File: config.mk
export PLATFORM = asap7
export DESIGN_NAME = mips_mc_ctrl_flat
export DESIGN_NICKNAME = d
export VERILOG_FILES = /design/src/rtl/mips_mc_ctrl_pkg.sv /design/src/rtl/mips_mc_ctrl_if.sv /design/src/rtl/mips_mc_ctrl.sv /design/src/flat_wrapper.sv
export SDC_FILE = /design/constraint.sdc
export NUM_CORES = 1
export LEC_CHECK = 0
export BUFFER_PORTS_ARGS = -buffer_cell BUFx2_ASAP7_75t_R
export CAP_MARGIN = 15
export CELL_PAD_IN_SITES_DETAIL_PLACEMENT = 2
export CELL_PAD_IN_SITES_GLOBAL_PLACEMENT = 2
export CORE_UTILIZATION = 35
export CORNER = TC
export CTS_CLUSTER_DIAMETER = 8
export DETAILED_ROUTE_END_ITERATION = 8
export PLACE_DENSITY_LB_ADDON = 0.05
export SYNTH_ARGS = -nofsm -noshare
export SYNTH_HDL_FRONTEND = slang
export SYNTH_SLANG_ARGS = --single-unit
File: constraint.sdc
# times in ps, capacitances in fF
create_clock -name clk -period 1040 [get_ports clk]
set_clock_uncertainty 10 [all_clocks]
set_input_delay 208 -clock clk [delete_from_list [all_inputs] [get_ports clk]]
set_output_delay 208 -clock clk [all_outputs]
set_load 0.5 [all_outputs]
File: src/rtl/mips_mc_ctrl_pkg.sv
// Shared definitions for the multi-cycle MIPS control FSM: opcodes, datapath select codes, state encoding.
// Optional ADDI support is compiled in when MIPS_ADDI_EN is defined.
package mips_mc_ctrl_pkg;

  localparam logic [5:0] OP_LB    = 6'b100000;
  localparam logic [5:0] OP_SB    = 6'b101000;
  localparam logic [5:0] OP_RTYPE = 6'b000000;
  localparam logic [5:0] OP_BEQ   = 6'b000100;
  localparam logic [5:0] OP_J     = 6'b000010;
  localparam logic [5:0] OP_ADDI  = 6'b001000;

  localparam logic [1:0] ALUOP_ADD   = 2'b00;
  localparam logic [1:0] ALUOP_SUB   = 2'b01;
  localparam logic [1:0] ALUOP_FUNCT = 2'b10;

  localparam logic [1:0] SRCB_REGB = 2'b00;
  localparam logic [1:0] SRCB_ONE  = 2'b01;
  localparam logic [1:0] SRCB_IMM  = 2'b10;
  localparam logic [1:0] SRCB_BOFF = 2'b11;

  localparam logic [1:0] PCSRC_ALU    = 2'b00;
  localparam logic [1:0] PCSRC_ALUOUT = 2'b01;
  localparam logic [1:0] PCSRC_JUMP   = 2'b10;

  localparam int unsigned TIMEOUT_DEFAULT = 32'd15;

  typedef enum logic [3:0] {
    S_IDLE    = 4'd0,
    S_FETCH1  = 4'd1,
    S_FETCH2  = 4'd2,
    S_FETCH3  = 4'd3,
    S_FETCH4  = 4'd4,
    S_DECODE  = 4'd5,
    S_MEMADR  = 4'd6,
    S_LBRD    = 4'd7,
    S_LBWR    = 4'd8,
    S_SBWR    = 4'd9,
    S_RTYPEEX = 4'd10,
    S_RTYPEWR = 4'd11,
    S_BEQEX   = 4'd12,
    S_JEX     = 4'd13
`ifdef MIPS_ADDI_EN
    ,
    S_ADDIEX  = 4'd14,
    S_ADDIWR  = 4'd15
`endif
  } state_t;

  // States that wait on the memory handshake and are subject to the timeout.
  function automatic logic is_mem_state(input state_t s);
    logic m;
    case (s)
      S_FETCH1, S_FETCH2, S_FETCH3, S_FETCH4, S_LBRD, S_SBWR: m = 1'b1;
      default: m = 1'b0;
    endcase
    return m;
  endfunction

  // Instruction-register byte lane loaded by each fetch state.
  function automatic logic [3:0] fetch_lane(input state_t s);
    logic [3:0] oh;
    case (s)
      S_FETCH1: oh = 4'b0001;
      S_FETCH2: oh = 4'b0010;
      S_FETCH3: oh = 4'b0100;
      S_FETCH4: oh = 4'b1000;
      default:  oh = 4'b0000;
    endcase
    return oh;
  endfunction

endpackage

File: src/rtl/mips_mc_ctrl_if.sv
// Control bus between the multi-cycle controller (master) and the datapath/memory (slave).
interface mips_mc_ctrl_if;
  logic [5:0] op;
  logic       zero;
  logic       mem_ready;
  logic       memread;
  logic       memwrite;
  logic       iord;
  logic [3:0] irwrite;
  logic       regdst;
  logic       memtoreg;
  logic       regwrite;
  logic       alusrca;
  logic [1:0] alusrcb;
  logic [1:0] aluop;
  logic [1:0] pcsource;
  logic       pcen;
  logic       instr_done;
  logic       illegal_op;
  logic       mem_err;

  modport master (
    input  op, zero, mem_ready,
    output memread, memwrite, iord, irwrite, regdst, memtoreg, regwrite,
           alusrca, alusrcb, aluop, pcsource, pcen, instr_done, illegal_op, mem_err
  );

  modport slave (
    output op, zero, mem_ready,
    input  memread, memwrite, iord, irwrite, regdst, memtoreg, regwrite,
           alusrca, alusrcb, aluop, pcsource, pcen, instr_done, illegal_op, mem_err
  );
endinterface

File: src/rtl/mips_mc_ctrl.sv
// Multi-cycle control FSM for the 8-bit MIPS core: 4-byte fetch, decode, execute, memory, writeback.
// Define MIPS_ADDI_EN to add the ADDI execute/writeback states.
module mips_mc_ctrl
  import mips_mc_ctrl_pkg::*;
#(
  parameter int unsigned TIMEOUT = TIMEOUT_DEFAULT
) (
  input logic            clk,
  input logic            rst_n,
  mips_mc_ctrl_if.master bus
);

  localparam logic [3:0] WAIT_LAST = 4'(TIMEOUT - 32'd1);

  state_t     state_r;
  state_t     next_state_s;
  logic [3:0] wait_cnt_r;
  logic       mem_state_s;
  logic       timeout_s;

  logic       memread_s;
  logic       memwrite_s;
  logic       iord_s;
  logic [3:0] irwrite_s;
  logic       regdst_s;
  logic       memtoreg_s;
  logic       regwrite_s;
  logic       alusrca_s;
  logic [1:0] alusrcb_s;
  logic [1:0] aluop_s;
  logic [1:0] pcsource_s;
  logic       pcwrite_s;
  logic       branch_s;
  logic       instr_done_s;
  logic       illegal_op_s;
  logic       mem_err_s;

  assign mem_state_s = is_mem_state(state_r);
  // The stall that would make the counter reach TIMEOUT aborts; ready on that cycle still wins.
  assign timeout_s   = mem_state_s && !bus.mem_ready && (wait_cnt_r == WAIT_LAST);

  // State register.
  always_ff @(posedge clk or negedge rst_n) begin
    if (!rst_n) begin
      state_r <= S_IDLE;
    end else begin
      state_r <= next_state_s;
    end
  end

  // Memory wait counter: counts stalled cycles, cleared whenever the state changes.
  always_ff @(posedge clk or negedge rst_n) begin
    if (!rst_n) begin
      wait_cnt_r <= 4'd0;
    end else if (next_state_s != state_r) begin
      wait_cnt_r <= 4'd0;
    end else if (mem_state_s && !bus.mem_ready) begin
      wait_cnt_r <= wait_cnt_r + 4'd1;
    end else begin
      wait_cnt_r <= 4'd0;
    end
  end

  // Next-state and output decode.
  always_comb begin
    next_state_s = state_r;
    memread_s    = 1'b0;
    memwrite_s   = 1'b0;
    iord_s       = 1'b0;
    irwrite_s    = 4'b0000;
    regdst_s     = 1'b0;
    memtoreg_s   = 1'b0;
    regwrite_s   = 1'b0;
    alusrca_s    = 1'b0;
    alusrcb_s    = SRCB_REGB;
    aluop_s      = ALUOP_ADD;
    pcsource_s   = PCSRC_ALU;
    pcwrite_s    = 1'b0;
    branch_s     = 1'b0;
    instr_done_s = 1'b0;
    illegal_op_s = 1'b0;
    mem_err_s    = 1'b0;

    case (state_r)
      S_IDLE: begin
        next_state_s = S_FETCH1;
      end

      S_FETCH1, S_FETCH2, S_FETCH3, S_FETCH4: begin
        memread_s = 1'b1;
        alusrcb_s = SRCB_ONE;
        if (bus.mem_ready) begin
          irwrite_s = fetch_lane(state_r);
          pcwrite_s = 1'b1;
          case (state_r)
            S_FETCH1: next_state_s = S_FETCH2;
            S_FETCH2: next_state_s = S_FETCH3;
            S_FETCH3: next_state_s = S_FETCH4;
            default:  next_state_s = S_DECODE;
          endcase
        end else if (timeout_s) begin
          mem_err_s    = 1'b1;
          next_state_s = S_FETCH1;
        end else begin
          next_state_s = state_r;
        end
      end

      S_DECODE: begin
        alusrcb_s = SRCB_BOFF;
        case (bus.op)
          OP_LB, OP_SB: next_state_s = S_MEMADR;
          OP_RTYPE:     next_state_s = S_RTYPEEX;
          OP_BEQ:       next_state_s = S_BEQEX;
          OP_J:         next_state_s = S_JEX;
`ifdef MIPS_ADDI_EN
          OP_ADDI:      next_state_s = S_ADDIEX;
`endif
          default: begin
            illegal_op_s = 1'b1;
            next_state_s = S_FETCH1;
          end
        endcase
      end

      S_MEMADR: begin
        alusrca_s = 1'b1;
        alusrcb_s = SRCB_IMM;
        if (bus.op == OP_LB) begin
          next_state_s = S_LBRD;
        end else begin
          next_state_s = S_SBWR;
        end
      end

      S_LBRD: begin
        memread_s = 1'b1;
        iord_s    = 1'b1;
        if (bus.mem_ready) begin
          next_state_s = S_LBWR;
        end else if (timeout_s) begin
          mem_err_s    = 1'b1;
          next_state_s = S_FETCH1;
        end else begin
          next_state_s = state_r;
        end
      end

      S_LBWR: begin
        regwrite_s   = 1'b1;
        memtoreg_s   = 1'b1;
        instr_done_s = 1'b1;
        next_state_s = S_FETCH1;
      end

      S_SBWR: begin
        memwrite_s = 1'b1;
        iord_s     = 1'b1;
        if (bus.mem_ready) begin
          instr_done_s = 1'b1;
          next_state_s = S_FETCH1;
        end else if (timeout_s) begin
          mem_err_s    = 1'b1;
          next_state_s = S_FETCH1;
        end else begin
          next_state_s = state_r;
        end
      end

      S_RTYPEEX: begin
        alusrca_s    = 1'b1;
        alusrcb_s    = SRCB_REGB;
        aluop_s      = ALUOP_FUNCT;
        next_state_s = S_RTYPEWR;
      end

      S_RTYPEWR: begin
        regwrite_s   = 1'b1;
        regdst_s     = 1'b1;
        instr_done_s = 1'b1;
        next_state_s = S_FETCH1;
      end

      S_BEQEX: begin
        alusrca_s    = 1'b1;
        alusrcb_s    = SRCB_REGB;
        aluop_s      = ALUOP_SUB;
        pcsource_s   = PCSRC_ALUOUT;
        branch_s     = 1'b1;
        instr_done_s = 1'b1;
        next_state_s = S_FETCH1;
      end

      S_JEX: begin
        pcsource_s   = PCSRC_JUMP;
        pcwrite_s    = 1'b1;
        instr_done_s = 1'b1;
        next_state_s = S_FETCH1;
      end

`ifdef MIPS_ADDI_EN
      S_ADDIEX: begin
        alusrca_s    = 1'b1;
        alusrcb_s    = SRCB_IMM;
        aluop_s      = ALUOP_ADD;
        next_state_s = S_ADDIWR;
      end

      S_ADDIWR: begin
        regwrite_s   = 1'b1;
        instr_done_s = 1'b1;
        next_state_s = S_FETCH1;
      end
`endif

      default: begin
        next_state_s = S_IDLE;
      end
    endcase
  end

  assign bus.memread    = memread_s;
  assign bus.memwrite   = memwrite_s;
  assign bus.iord       = iord_s;
  assign bus.irwrite    = irwrite_s;
  assign bus.regdst     = regdst_s;
  assign bus.memtoreg   = memtoreg_s;
  assign bus.regwrite   = regwrite_s;
  assign bus.alusrca    = alusrca_s;
  assign bus.alusrcb    = alusrcb_s;
  assign bus.aluop      = aluop_s;
  assign bus.pcsource   = pcsource_s;
  assign bus.pcen       = pcwrite_s | (branch_s & bus.zero);
  assign bus.instr_done = instr_done_s;
  assign bus.illegal_op = illegal_op_s;
  assign bus.mem_err    = mem_err_s;

endmodule

File: src/flat_wrapper.sv
// flat-port wrapper written by rule: the top's interface ports become plain ports
module mips_mc_ctrl_flat import mips_mc_ctrl_pkg::*;
#(
  parameter int unsigned TIMEOUT = TIMEOUT_DEFAULT
)
  (clk, rst_n, bus_op, bus_zero, bus_mem_ready, bus_memread, bus_memwrite, bus_iord, bus_irwrite, bus_regdst, bus_memtoreg, bus_regwrite, bus_alusrca, bus_alusrcb, bus_aluop, bus_pcsource, bus_pcen, bus_instr_done, bus_illegal_op, bus_mem_err);
  mips_mc_ctrl_if bus_i ();
  input logic clk;
  input logic rst_n;
  input wire logic [$bits(bus_i.op)-1:0] bus_op;
  input wire logic [$bits(bus_i.zero)-1:0] bus_zero;
  input wire logic [$bits(bus_i.mem_ready)-1:0] bus_mem_ready;
  output wire logic [$bits(bus_i.memread)-1:0] bus_memread;
  output wire logic [$bits(bus_i.memwrite)-1:0] bus_memwrite;
  output wire logic [$bits(bus_i.iord)-1:0] bus_iord;
  output wire logic [$bits(bus_i.irwrite)-1:0] bus_irwrite;
  output wire logic [$bits(bus_i.regdst)-1:0] bus_regdst;
  output wire logic [$bits(bus_i.memtoreg)-1:0] bus_memtoreg;
  output wire logic [$bits(bus_i.regwrite)-1:0] bus_regwrite;
  output wire logic [$bits(bus_i.alusrca)-1:0] bus_alusrca;
  output wire logic [$bits(bus_i.alusrcb)-1:0] bus_alusrcb;
  output wire logic [$bits(bus_i.aluop)-1:0] bus_aluop;
  output wire logic [$bits(bus_i.pcsource)-1:0] bus_pcsource;
  output wire logic [$bits(bus_i.pcen)-1:0] bus_pcen;
  output wire logic [$bits(bus_i.instr_done)-1:0] bus_instr_done;
  output wire logic [$bits(bus_i.illegal_op)-1:0] bus_illegal_op;
  output wire logic [$bits(bus_i.mem_err)-1:0] bus_mem_err;
  assign bus_i.op = bus_op;
  assign bus_i.zero = bus_zero;
  assign bus_i.mem_ready = bus_mem_ready;
  assign bus_memread = bus_i.memread;
  assign bus_memwrite = bus_i.memwrite;
  assign bus_iord = bus_i.iord;
  assign bus_irwrite = bus_i.irwrite;
  assign bus_regdst = bus_i.regdst;
  assign bus_memtoreg = bus_i.memtoreg;
  assign bus_regwrite = bus_i.regwrite;
  assign bus_alusrca = bus_i.alusrca;
  assign bus_alusrcb = bus_i.alusrcb;
  assign bus_aluop = bus_i.aluop;
  assign bus_pcsource = bus_i.pcsource;
  assign bus_pcen = bus_i.pcen;
  assign bus_instr_done = bus_i.instr_done;
  assign bus_illegal_op = bus_i.illegal_op;
  assign bus_mem_err = bus_i.mem_err;
  mips_mc_ctrl #(.TIMEOUT(TIMEOUT)) u_core (.clk(clk), .rst_n(rst_n), .bus(bus_i));
endmodule
Word level (Yosys, flattened, before mapping):

Index checks and enable logic that the tools add are counted.

* output and inout port bits: 21
* register bits after elaboration: 8
* input port bits: 10

* bitwise operators: 2
* reductions and logical operators: 15
* add/subtract/negate cells: 1
* equality and inequality tests: 19
* muxes and demuxes: 33

Operators with widths (count)
* two-way mux 4 bit: 9
* one-hot mux 4 bit (4 select lines): 2
* equality test 4 bit (second input constant): 7
* one-hot mux 4 bit (7 select lines): 1
* equality test 4 x 3 -> 1 bit (second input constant): 4
* two-way mux 1 bit: 15
* OR reduction 5 bit: 3
* equality test 6 bit (second input constant): 2
* one-hot mux 3 bit (3 select lines): 1
* equality test 4 x 2 -> 1 bit (second input constant): 2
* one-hot mux 2 bit (2 select lines): 2
* OR reduction 4 bit: 2
* equality test 6 x 2 -> 1 bit (second input constant): 1
* equality test 6 x 3 -> 1 bit (second input constant): 1
* zero test 6 bit: 1
* one-hot mux 2 bit (3 select lines): 1
* OR reduction 2 bit: 3
* OR reduction 6 bit: 1
* adder 4 x 1 -> 4 bit (second input constant): 1
* equality test 4 x 1 -> 1 bit (second input constant): 1
* zero test 4 bit: 1
* inequality test 4 bit: 1
* one-hot mux 1 bit (2 select lines): 2
* OR reduction 3 bit: 1
* other kinds (4): 5

Depth between registers and ports, before layout:

Gate-level depths: netlist of the first run.

* depth after elaboration: 10
* gate-level depth with buffers: 9
* depth with buffers taken out: 7

Worst setup path before layout of the first run:

No wires, ideal clock.

* kind: in2out
* from: input bus_op[2]
* to: output bus_irwrite[2]
* setup slack: 483.1 ps
* cell stages on the path: 5
* arrival: 338.9 ps
* cell sequence: OR4x2 > OR2x2 > AO21x1 > AND3x1 > NOR2x1

RTL lines
* start: declaration: line flat_wrapper.sv:10 `input wire logic [$bits(bus_i.op)-1:0] bus_op;`
* end: declaration: line flat_wrapper.sv:16 `output wire logic [$bits(bus_i.irwrite)-1:0] bus_irwrite;`

Worst setup path after layout of the first run:

* from: register u_core.state_r[2]
* to: output bus_mem_err

* cells in the longest elaborated chain, start to end: 8

RTL lines
* start: declaration: line mips_mc_ctrl.sv:15 `state_t state_r;`
* start signal: assignment: line mips_mc_ctrl.sv:47 `state_r <= next_state_s;`
* equality test 4 x 1 -> 1 bit, or another cell as far along: line mips_mc_ctrl_pkg.sv:52, mips_mc_ctrl.sv:84
* OR reduction 6 bit (no line) (*)
* two-way mux 1 bit: line mips_mc_ctrl_pkg.sv:52 `case (s)`
* logical AND 1 bit (2 in a row): line mips_mc_ctrl.sv:40 `assign timeout_s = mem_state_s && !bus.mem_ready && (wait_cnt_r == WAIT_LAST);`
* two-way mux 1 bit: line mips_mc_ctrl.sv:101, mips_mc_ctrl.sv:141, mips_mc_ctrl.sv:162
* two-way mux 1 bit: line mips_mc_ctrl.sv:139 `if (bus.mem_ready) begin`
* two-way mux 1 bit (*)
* end: declaration: line flat_wrapper.sv:27 `output wire logic [$bits(bus_i.mem_err)-1:0] bus_mem_err;`

Every way passes the cells marked *; elsewhere a longest branch is shown, timed or not.

==> results of run 1 <==
[cells by family after synthesis]
logic type | after synthesis
XOR/XNOR | 7
flip-flops | 8
AND/OR/NAND/NOR | 69
buffers and inverters | 20
other | 1
AO/OA/AOI/OAI | 29
[final timing paths]
check                                  endpoint  slack [ps]  cells past startpoint
min in group asynchronous  u_core.wait_cnt_r[1]         157                      1
max                                 bus_mem_err         420                      6
max reg2reg                u_core.wait_cnt_r[2]         570                      7
min reg2reg                u_core.wait_cnt_r[2]          80                      2
min                        u_core.wait_cnt_r[2]          80                      2
max in group asynchronous  u_core.wait_cnt_r[0]         851                      1
[worst max-delay path, delay by kind of cell, from the launching register on]
family,cells,cell delay (ps)
buffers and inverters,2,111
DFF,1,121
and+or+nand+nor,2,53
AOI/OAI and AO/OA,2,77
[sequential cells by signal (all words and copies together) (netlist names)]
name and count:
u_core.state_r 4, u_core.wait_cnt_r 4
[report_power, final]
group | leakage, nW | total (mW) | switching, mW | internal (mW)
logic | 14.1 | 0.0612 | 0.0268 | 0.0344
clock network | 0.205 | 0.00600 | 0.00305 | 0.00295
registers | 1.21 | 0.0218 | 0.0117 | 0.0101
total | 15.6 | 0.0890 | 0.0415 | 0.0474
[area by class of cell]
class / instances / area, µm²
well taps: 48 / 1.40
flip-flops and latches: 8 / 3.03
multi-input cells: 105 / 11.1
clock buffers: 3 / 0.219
tie cells: 8 / 0.350
fillers: 304 / 24.5
repair buffers: 30 / 2.19
inverters: 7 / 0.321
[cells in the mapped netlist, types with 2 or more instances]
master | count | area, µm²
AO21x1 | 9 | 0.787
OR2x2 | 10 | 0.875
DFFASRHQNx1 | 8 | 3.03
XOR2x2 | 3 | 0.481
OR3x1 | 8 | 0.700
BUFx6f | 2 | 0.292
OA21x2 | 6 | 0.612
INVx1 | 6 | 0.262
OAI21x1 | 4 | 0.467
AND4x1 | 7 | 0.714
BUFx2 | 10 | 0.729
OR4x1 | 5 | 0.510
OR4x2 | 2 | 0.233
OA211x2 | 4 | 0.467
AND3x1 | 9 | 0.787
NAND2x1 | 4 | 0.350
AO32x1 | 2 | 0.233
NOR2x1 | 7 | 0.612
XNOR2x2 | 4 | 0.642
AND2x2 | 11 | 0.962
[cells in the final DEF (no fill, tap or decap), types with 2 or more instances in the layout]
master	n
NOR2x1	7
NAND2x1	4
AND4x1	7
OR4x2	2
DFFASRHQNx1	8
OR3x1	8
TIEHIx1	8
OA21x2	6
XOR2x2	3
AND3x1	9
AO21x1	9
OR2x2	10
XNOR2x2	4
BUFx2	33
OA211x2	4
INVx1	6
AND2x2	11
OR4x1	5
OAI21x1	4
AO32x1	2
[layer usage]
metal,GRT usage [%],wire [µm],up-vias
M1,-,-,521
M2,14.3,154,738
M3,14.2,200,58
M4,2.49,28,17
M5,1.41,13,0
M6,0,0,0
M7,0,0,-
[stage by stage]
step,power (mW),std cells
final,0.0890,209
after global routing,0.0939,209
after CTS,0.0899,209
after detailed placement,0.0838,206
after global placement,0.0828,206
after floorplan,0.0770,141
==> results.ini, run 1 <==
[status]
outcome=complete, no violations

[setup_path]
cpMaxStageDelayCell=DFFASRHQNx1
cp_slowest_stage_delay_ps=121
crit_required_ps=822
crit_path_end_kind=output pin
cp-startpoint=u_core.state_r[2]
path_class=reg2out
r2r_start=u_core.state_r[2]
path_cells=INVx1 > OA21x2 > AO22x1 > NOR2x1 > AND4x1 > BUFx2
worstPathArrival_ps=402
start_kind=flop
cp_max_fo=20

[cts]
cts_buffer_depth=2
htreeDepth=1
clkTransAtPathRegs_ps=16
clk_latency_ps=38
post-cts-setup-buffer-count=0
post_cts_resized=0
cts-buffers-inserted=3
cts_tree=done
clock-sinks=8
clockRootBuffer=BUFx2
holdBufCountCts=0

[synthesis]
ys.flop_type=DFFASRHQNx1
ys_seq_elements=8
synth-compound-area-share_pct=20.5
synth_seq_area_share_pct=19.5
yosys_warnings=1
synth-simple-area-share_pct=43.4
synth_fa_ha_area_share_pct=0
synth_comb_area_leader=simple AND/OR/NAND/NOR gates
synthDistinctLibCells=33
synth_xor_area_share_pct=7.20
synthArstFlopShare_pct=100
avgSynthCellArea_um2=0.116
synthesis.area_um2=15.6
syn_inst=134

[timing]
hold_violations=0
fin_crit_ps=620
clock.fmax_mhz=1610
fin_tns_setup_ps=0
rsz0062_at_grt=no
fin_worst_hold_slack_ps=79.9
setup_viol=0
maxSlewViolCount=0
period_share_pct=59.7
max_slew_margin_pct=48.0
setup_slack_ps=420
tightest_slew_ps=166

[worst_hold_path]
min_path_type=reg2reg
hold_start=u_core.wait_cnt_r[2]

[cells_and_area]
area_growth_syn_to_layout_pct=19.3
fin_nets=173
drive_above_1_share_pct=49.1
finalCoreUtilization_pct=43.2
diodes=0
final_cell_area_um2=18.6

[grt]
grt_max_degree=24
grt_pass1_vias=1328
grt_pass1_wl_um=658
grt_remaining_overflow=0
grtUsageTotal_pct=6.72

[route]
dr_total_vias=1334
vias_per_cell=6.38
drc=0
drt_wl_total_um=397
ant_nets=0
wl_per_cell_um=1.90
first_iter_violations=28
firstDrtPassIters=2

[floorplanning]
die_h_um=8.67
coreArea_um2=43.0
dieWidth_um=8.67
die-area_um2=75.2
ios=31
initial_core_util_pct=36.2
rows=24

[placed_design]
dpl_cell_area_um2=18.4
dpl.hpwl_um=306
gp_congestion=0.498
port_buffers=30
pre_cts_slack_ps=432

[power]
leakagePower_nw=15.6
p_per_area_nw_per_um2=4790
max-vdd-ir-drop_mv=0.537

[run]
drv_cap=0

Note: power is estimated with default switching activity, not from simulation.
==> inputs of run 2 (changes only) <==
Settings changed: CORE_UTILIZATION 35 to 33.
Clock period 1040 ps to 609 ps, I/O delays scaled along.
==> run 2 against run 1 <==
Sequential power shrank 7%. Register-to-register slack worse by 380 ps. First-iteration DRC count shrank 7.1%. Combinational power grew 110%. Via count down 0.30%. Critical path depth is 1 higher.
==> results.ini, run 2 (synthesis gave the netlist of run 1 again) <==
[setup_path]
crit_family=buffers and inverters
cp_slowest_stage_delay_ps=62
crit_path_end_kind=output pin
cpMaxStageDelayCell=INVx1
cp_max_fo=20
path_class=reg2out
path_cells=BUFx3 > INVx1 > OA21x2 > AO22x1 > NOR2x1 > AND4x1 > BUFx2
start_kind=flop
worstPathArrival_ps=345
critPathBufInv=3
crit_required_ps=477

[timing]
clock.fmax_mhz=2100
rsz0062_at_grt=no
hold_violations=0
tightest_slew_ps=122
fin_crit_ps=477
setup_viol=0
fin_tns_setup_ps=0
fin_worst_hold_slack_ps=68.3
maxSlewViolCount=0
period_share_pct=78.3
max_slew_margin_pct=61.7

[worst_hold_path]
min_path_type=in2async

[power]
switching_share_pct=46.5
leakagePower_nw=16.2
p_int_mw=0.0835
clockPowerShare_pct=6.6
max-vdd-ir-drop_mv=1.28
power.share.combinational_pct=80.5
p_per_area_nw_per_um2=8220
p_seq_share_pct=13.0
p_switching_mw=0.0725

[cts]
clock-sinks=8
post-cts-setup-buffer-count=0
post_cts_resized=0
clk_latency_ps=38
htreeDepth=1
clkTransAtPathRegs_ps=16
cts_buffer_depth=2
holdBufCountCts=0
clockRootBuffer=BUFx2
cts_tree=done
cts-buffers-inserted=3

[cells_and_area]
area_growth_syn_to_layout_pct=21.9
drive_above_1_share_pct=50.3
fin_nets=177
finalCoreUtilization_pct=41.4
diodes=0
reg_top3=u_core.state_r (4), u_core.wait_cnt_r (4)
final_cell_mix=BUFx2, AND2x2, OR2x2, AND3x1, AO21x1
final_common_cell=BUFx2

[floorplanning]
die_h_um=8.87
initial_core_util_pct=33.9
ios=31
coreArea_um2=45.9
rows=25
die-area_um2=78.7
dieWidth_um=8.87

[grt]
grt_pass1_wl_um=660
grt_pass1_vias=1379
grt_remaining_overflow=0
grt_max_degree=23
grtUsageTotal_pct=6.56

[placed_design]
gp_congestion=0.514
dpl.hpwl_um=314
port_buffers=30

[route]
dr_total_vias=1330
drc=0
vias_per_cell=6.19
first_iter_violations=26
drt_wl_total_um=402
wl_per_cell_um=1.87
firstDrtPassIters=2
ant_nets=0

[run]
drv_cap=0

[status]
outcome=complete, no violations

## run 2: changes by cell type in the layout (fill, tap and decap cells not counted)
cell | previous run | this run
BUFx3 | 0 | 4
## run 2: worst reg2reg max path: cells and delay by family, from the launching register on
family | cells | stage delay [ps]
buf+inv | 2 | 109
flops | 1 | 56
simple gates | 6 | 225
## run 2: metrics by stage
step           cell area (µm²)  worst slack (ps)  cells  power (mW)
6_report                  19.0               132    215       0.156
5_1_grt                   19.0               117    215       0.164
4_1_cts                   19.0               131    215       0.158
3_5_place_dp              18.8               173    212       0.147
3_3_place_gp              18.8               177    212       0.145
2_1_floorplan             15.9               225    141       0.132
## run 2: layer usage
metal  wire length (µm)  global-route usage [%]
M2                  167                    14.6
M3                  203                    13.6
M4                   17                    1.64
M5                   14                    1.72
M6                    0                       0
M7                    0                       0
## run 2: path summary, 6_finish.rpt
check / slack (ps) / cells after the start / from / end
worst max register to register: 194 / 8 / u_core.state_r[2] / u_core.wait_cnt_r[2]
worst max-delay path: 132 / 7 / u_core.state_r[2] / bus_mem_err
worst min register to register: 71 / 2 / u_core.state_r[3] / u_core.state_r[3]
max in group asynchronous: 506 / 1 / rst_n / u_core.wait_cnt_r[1]
worst min-delay path: 68 / 1 / rst_n / u_core.state_r[2]
min in group clk: 71 / 2 / u_core.state_r[3] / u_core.state_r[3]
## run 2: power by group through the flow
stage | logic [mW] | clock network, mW | registers (mW)
6_report | 0.126 | 0.0103 | 0.0202
5_1_grt | 0.132 | 0.0111 | 0.0205
4_1_cts | 0.127 | 0.0104 | 0.0203
3_5_place_dp | 0.126 | 0 | 0.0206
3_3_place_gp | 0.125 | 0 | 0.0204
2_1_floorplan | 0.111 | 0 | 0.0210
## run 2: area by class of cell
cell class                      instances  area [µm²]
Clock buffer                            3       0.219
Fill cell                             323        26.9
Inverter                                7       0.321
Multi-Input combinational cell        105        11.1
Sequential cell                         8        3.03
Tap cell                               50        1.46
Tie cell                                8       0.350
Timing Repair Buffer                   34        2.54
==> inputs of run 3 (changes only) <==
Clock period 609 ps to 460 ps, I/O delays scaled along.
==> run 3 against run 2 <==
Sequential cell count unchanged. Sequential power increased by 34%. Design area stayed put. Clock power increased by 29%. Non-clock buffer count stayed put. Die area stayed put. Setup slack got worse by 75 ps. Sequential share of layout area unchanged. Critical path depth unchanged.
==> results.ini, run 3 (synthesis gave the netlist of run 1 again) <==
[cells_and_area]
drive_above_1_share_pct=50.3
reg_top3=u_core.state_r (4), u_core.wait_cnt_r (4)
diodes=0
final_common_cell=BUFx2
finalCoreUtilization_pct=41.4
final_cells=215
area_growth_syn_to_layout_pct=21.9
final_cell_mix=BUFx2, AND2x2, OR2x2, AND3x1, AO21x1
fin_nets=177

[route]
wl_per_cell_um=1.84
dr_total_vias=1344
first_iter_violations=12
vias_per_cell=6.25
ant_nets=0
drt_wl_total_um=395
drc=0
firstDrtPassIters=3

[timing]
fin_crit_ps=403
period_share_pct=87.5
max_slew_margin_pct=61.8
tightest_slew_ps=122
setup_viol=0
hold_violations=0
fin_worst_hold_slack_ps=40.8
maxSlewViolCount=0
rsz0062_at_grt=no
clock.fmax_mhz=2480
fin_tns_setup_ps=0

[setup_path]
cp_max_fo=17
path_class=reg2out
crit_path_end_kind=output pin
worstPathArrival_ps=301
start_kind=flop
crit_required_ps=358

[cts]
post_cts_resized=0
clockRootBuffer=BUFx2
clock-sinks=8
post-cts-setup-buffer-count=0
cts_buffer_depth=2
cts-buffers-inserted=3
htreeDepth=1
holdBufCountCts=0
clk_latency_ps=37
clkTransAtPathRegs_ps=15
cts_tree=done

[status]
outcome=complete, no violations

[placed_design]
dpl.hpwl_um=309
gp_congestion=0.523
dp.cells=212
port_buffers=30

[run]
drv_cap=0

[floorplanning]
die-area_um2=78.7
dieWidth_um=8.87
initial_core_util_pct=33.9
coreArea_um2=45.9
rows=25
ios=31
die_h_um=8.87

[power]
leakagePower_nw=16.2
max-vdd-ir-drop_mv=2.29
p_per_area_nw_per_um2=10800

[worst_hold_path]
min_path_type=in2async

[grt]
grtUsageTotal_pct=6.57
grt_pass1_vias=1357
grt_pass1_wl_um=649
grt_remaining_overflow=0
grt_max_degree=23

==> run 3: final timing paths <==
kind                                         to  depth (start not counted)  slack (ps)               from
max in group asynchronous     u_core.state_r[3]                          1         386              rst_n
min reg2reg                   u_core.state_r[3]                          2          77  u_core.state_r[3]
min in group clk              u_core.state_r[3]                          2          77  u_core.state_r[3]
max                              bus_irwrite[2]                          7          57  u_core.state_r[0]
min                           u_core.state_r[1]                          1          41              rst_n
max reg2reg                u_core.wait_cnt_r[2]                          7          82  u_core.state_r[2]
==> run 3: per-stage QoR <==
step	instance area [µm²]	total power [mW]	setup WS, ps
after floorplan	15.9	0.174	107
after global placement	18.8	0.193	83.5
after detailed placement	18.8	0.194	80.7
after CTS	19.0	0.208	56.4
after global routing	19.0	0.216	45.6
final	19.0	0.205	57.4
==> run 3: routing by layer <==
layer | part of all wire, % | wire length, µm | up-vias | global-route usage (%)
M6 | 0 | 0 | 0 | 0
M4 | 5.6 | 22 | 20 | 2.43
M3 | 51 | 200 | 54 | 14.1
M5 | 3.0 | 12 | 0 | 1.38
M1 | - | - | 529 | -
M7 | 0 | 0 | - | 0
M2 | 40 | 159 | 741 | 13.7
==> run 3: worst max-delay path: stages (launching register included) <==
cell and delay [ps]:
DFFASRHQNx1 64, BUFx3 41, AND2x2 34, NAND2x1 16, AO21x1 29, AND3x1 36
NOR2x1 13, BUFx2 25
==> run 3: cell type report <==
cell class	count	area (µm²)
clock buffer	3	0.219
fill	304	26.9
inverter	7	0.321
multi-input combinational	105	11.1
sequential	8	3.03
tap	50	1.46
tie	8	0.350
timing repair buffer	34	2.54
==> run 3: report_power, final <==
group	switching [mW]	leakage [nW]	internal [mW]
Sequential	0.00435	1.21	0.0228
Clock	0.00665	0.205	0.00666
Combinational	0.0838	14.7	0.0811
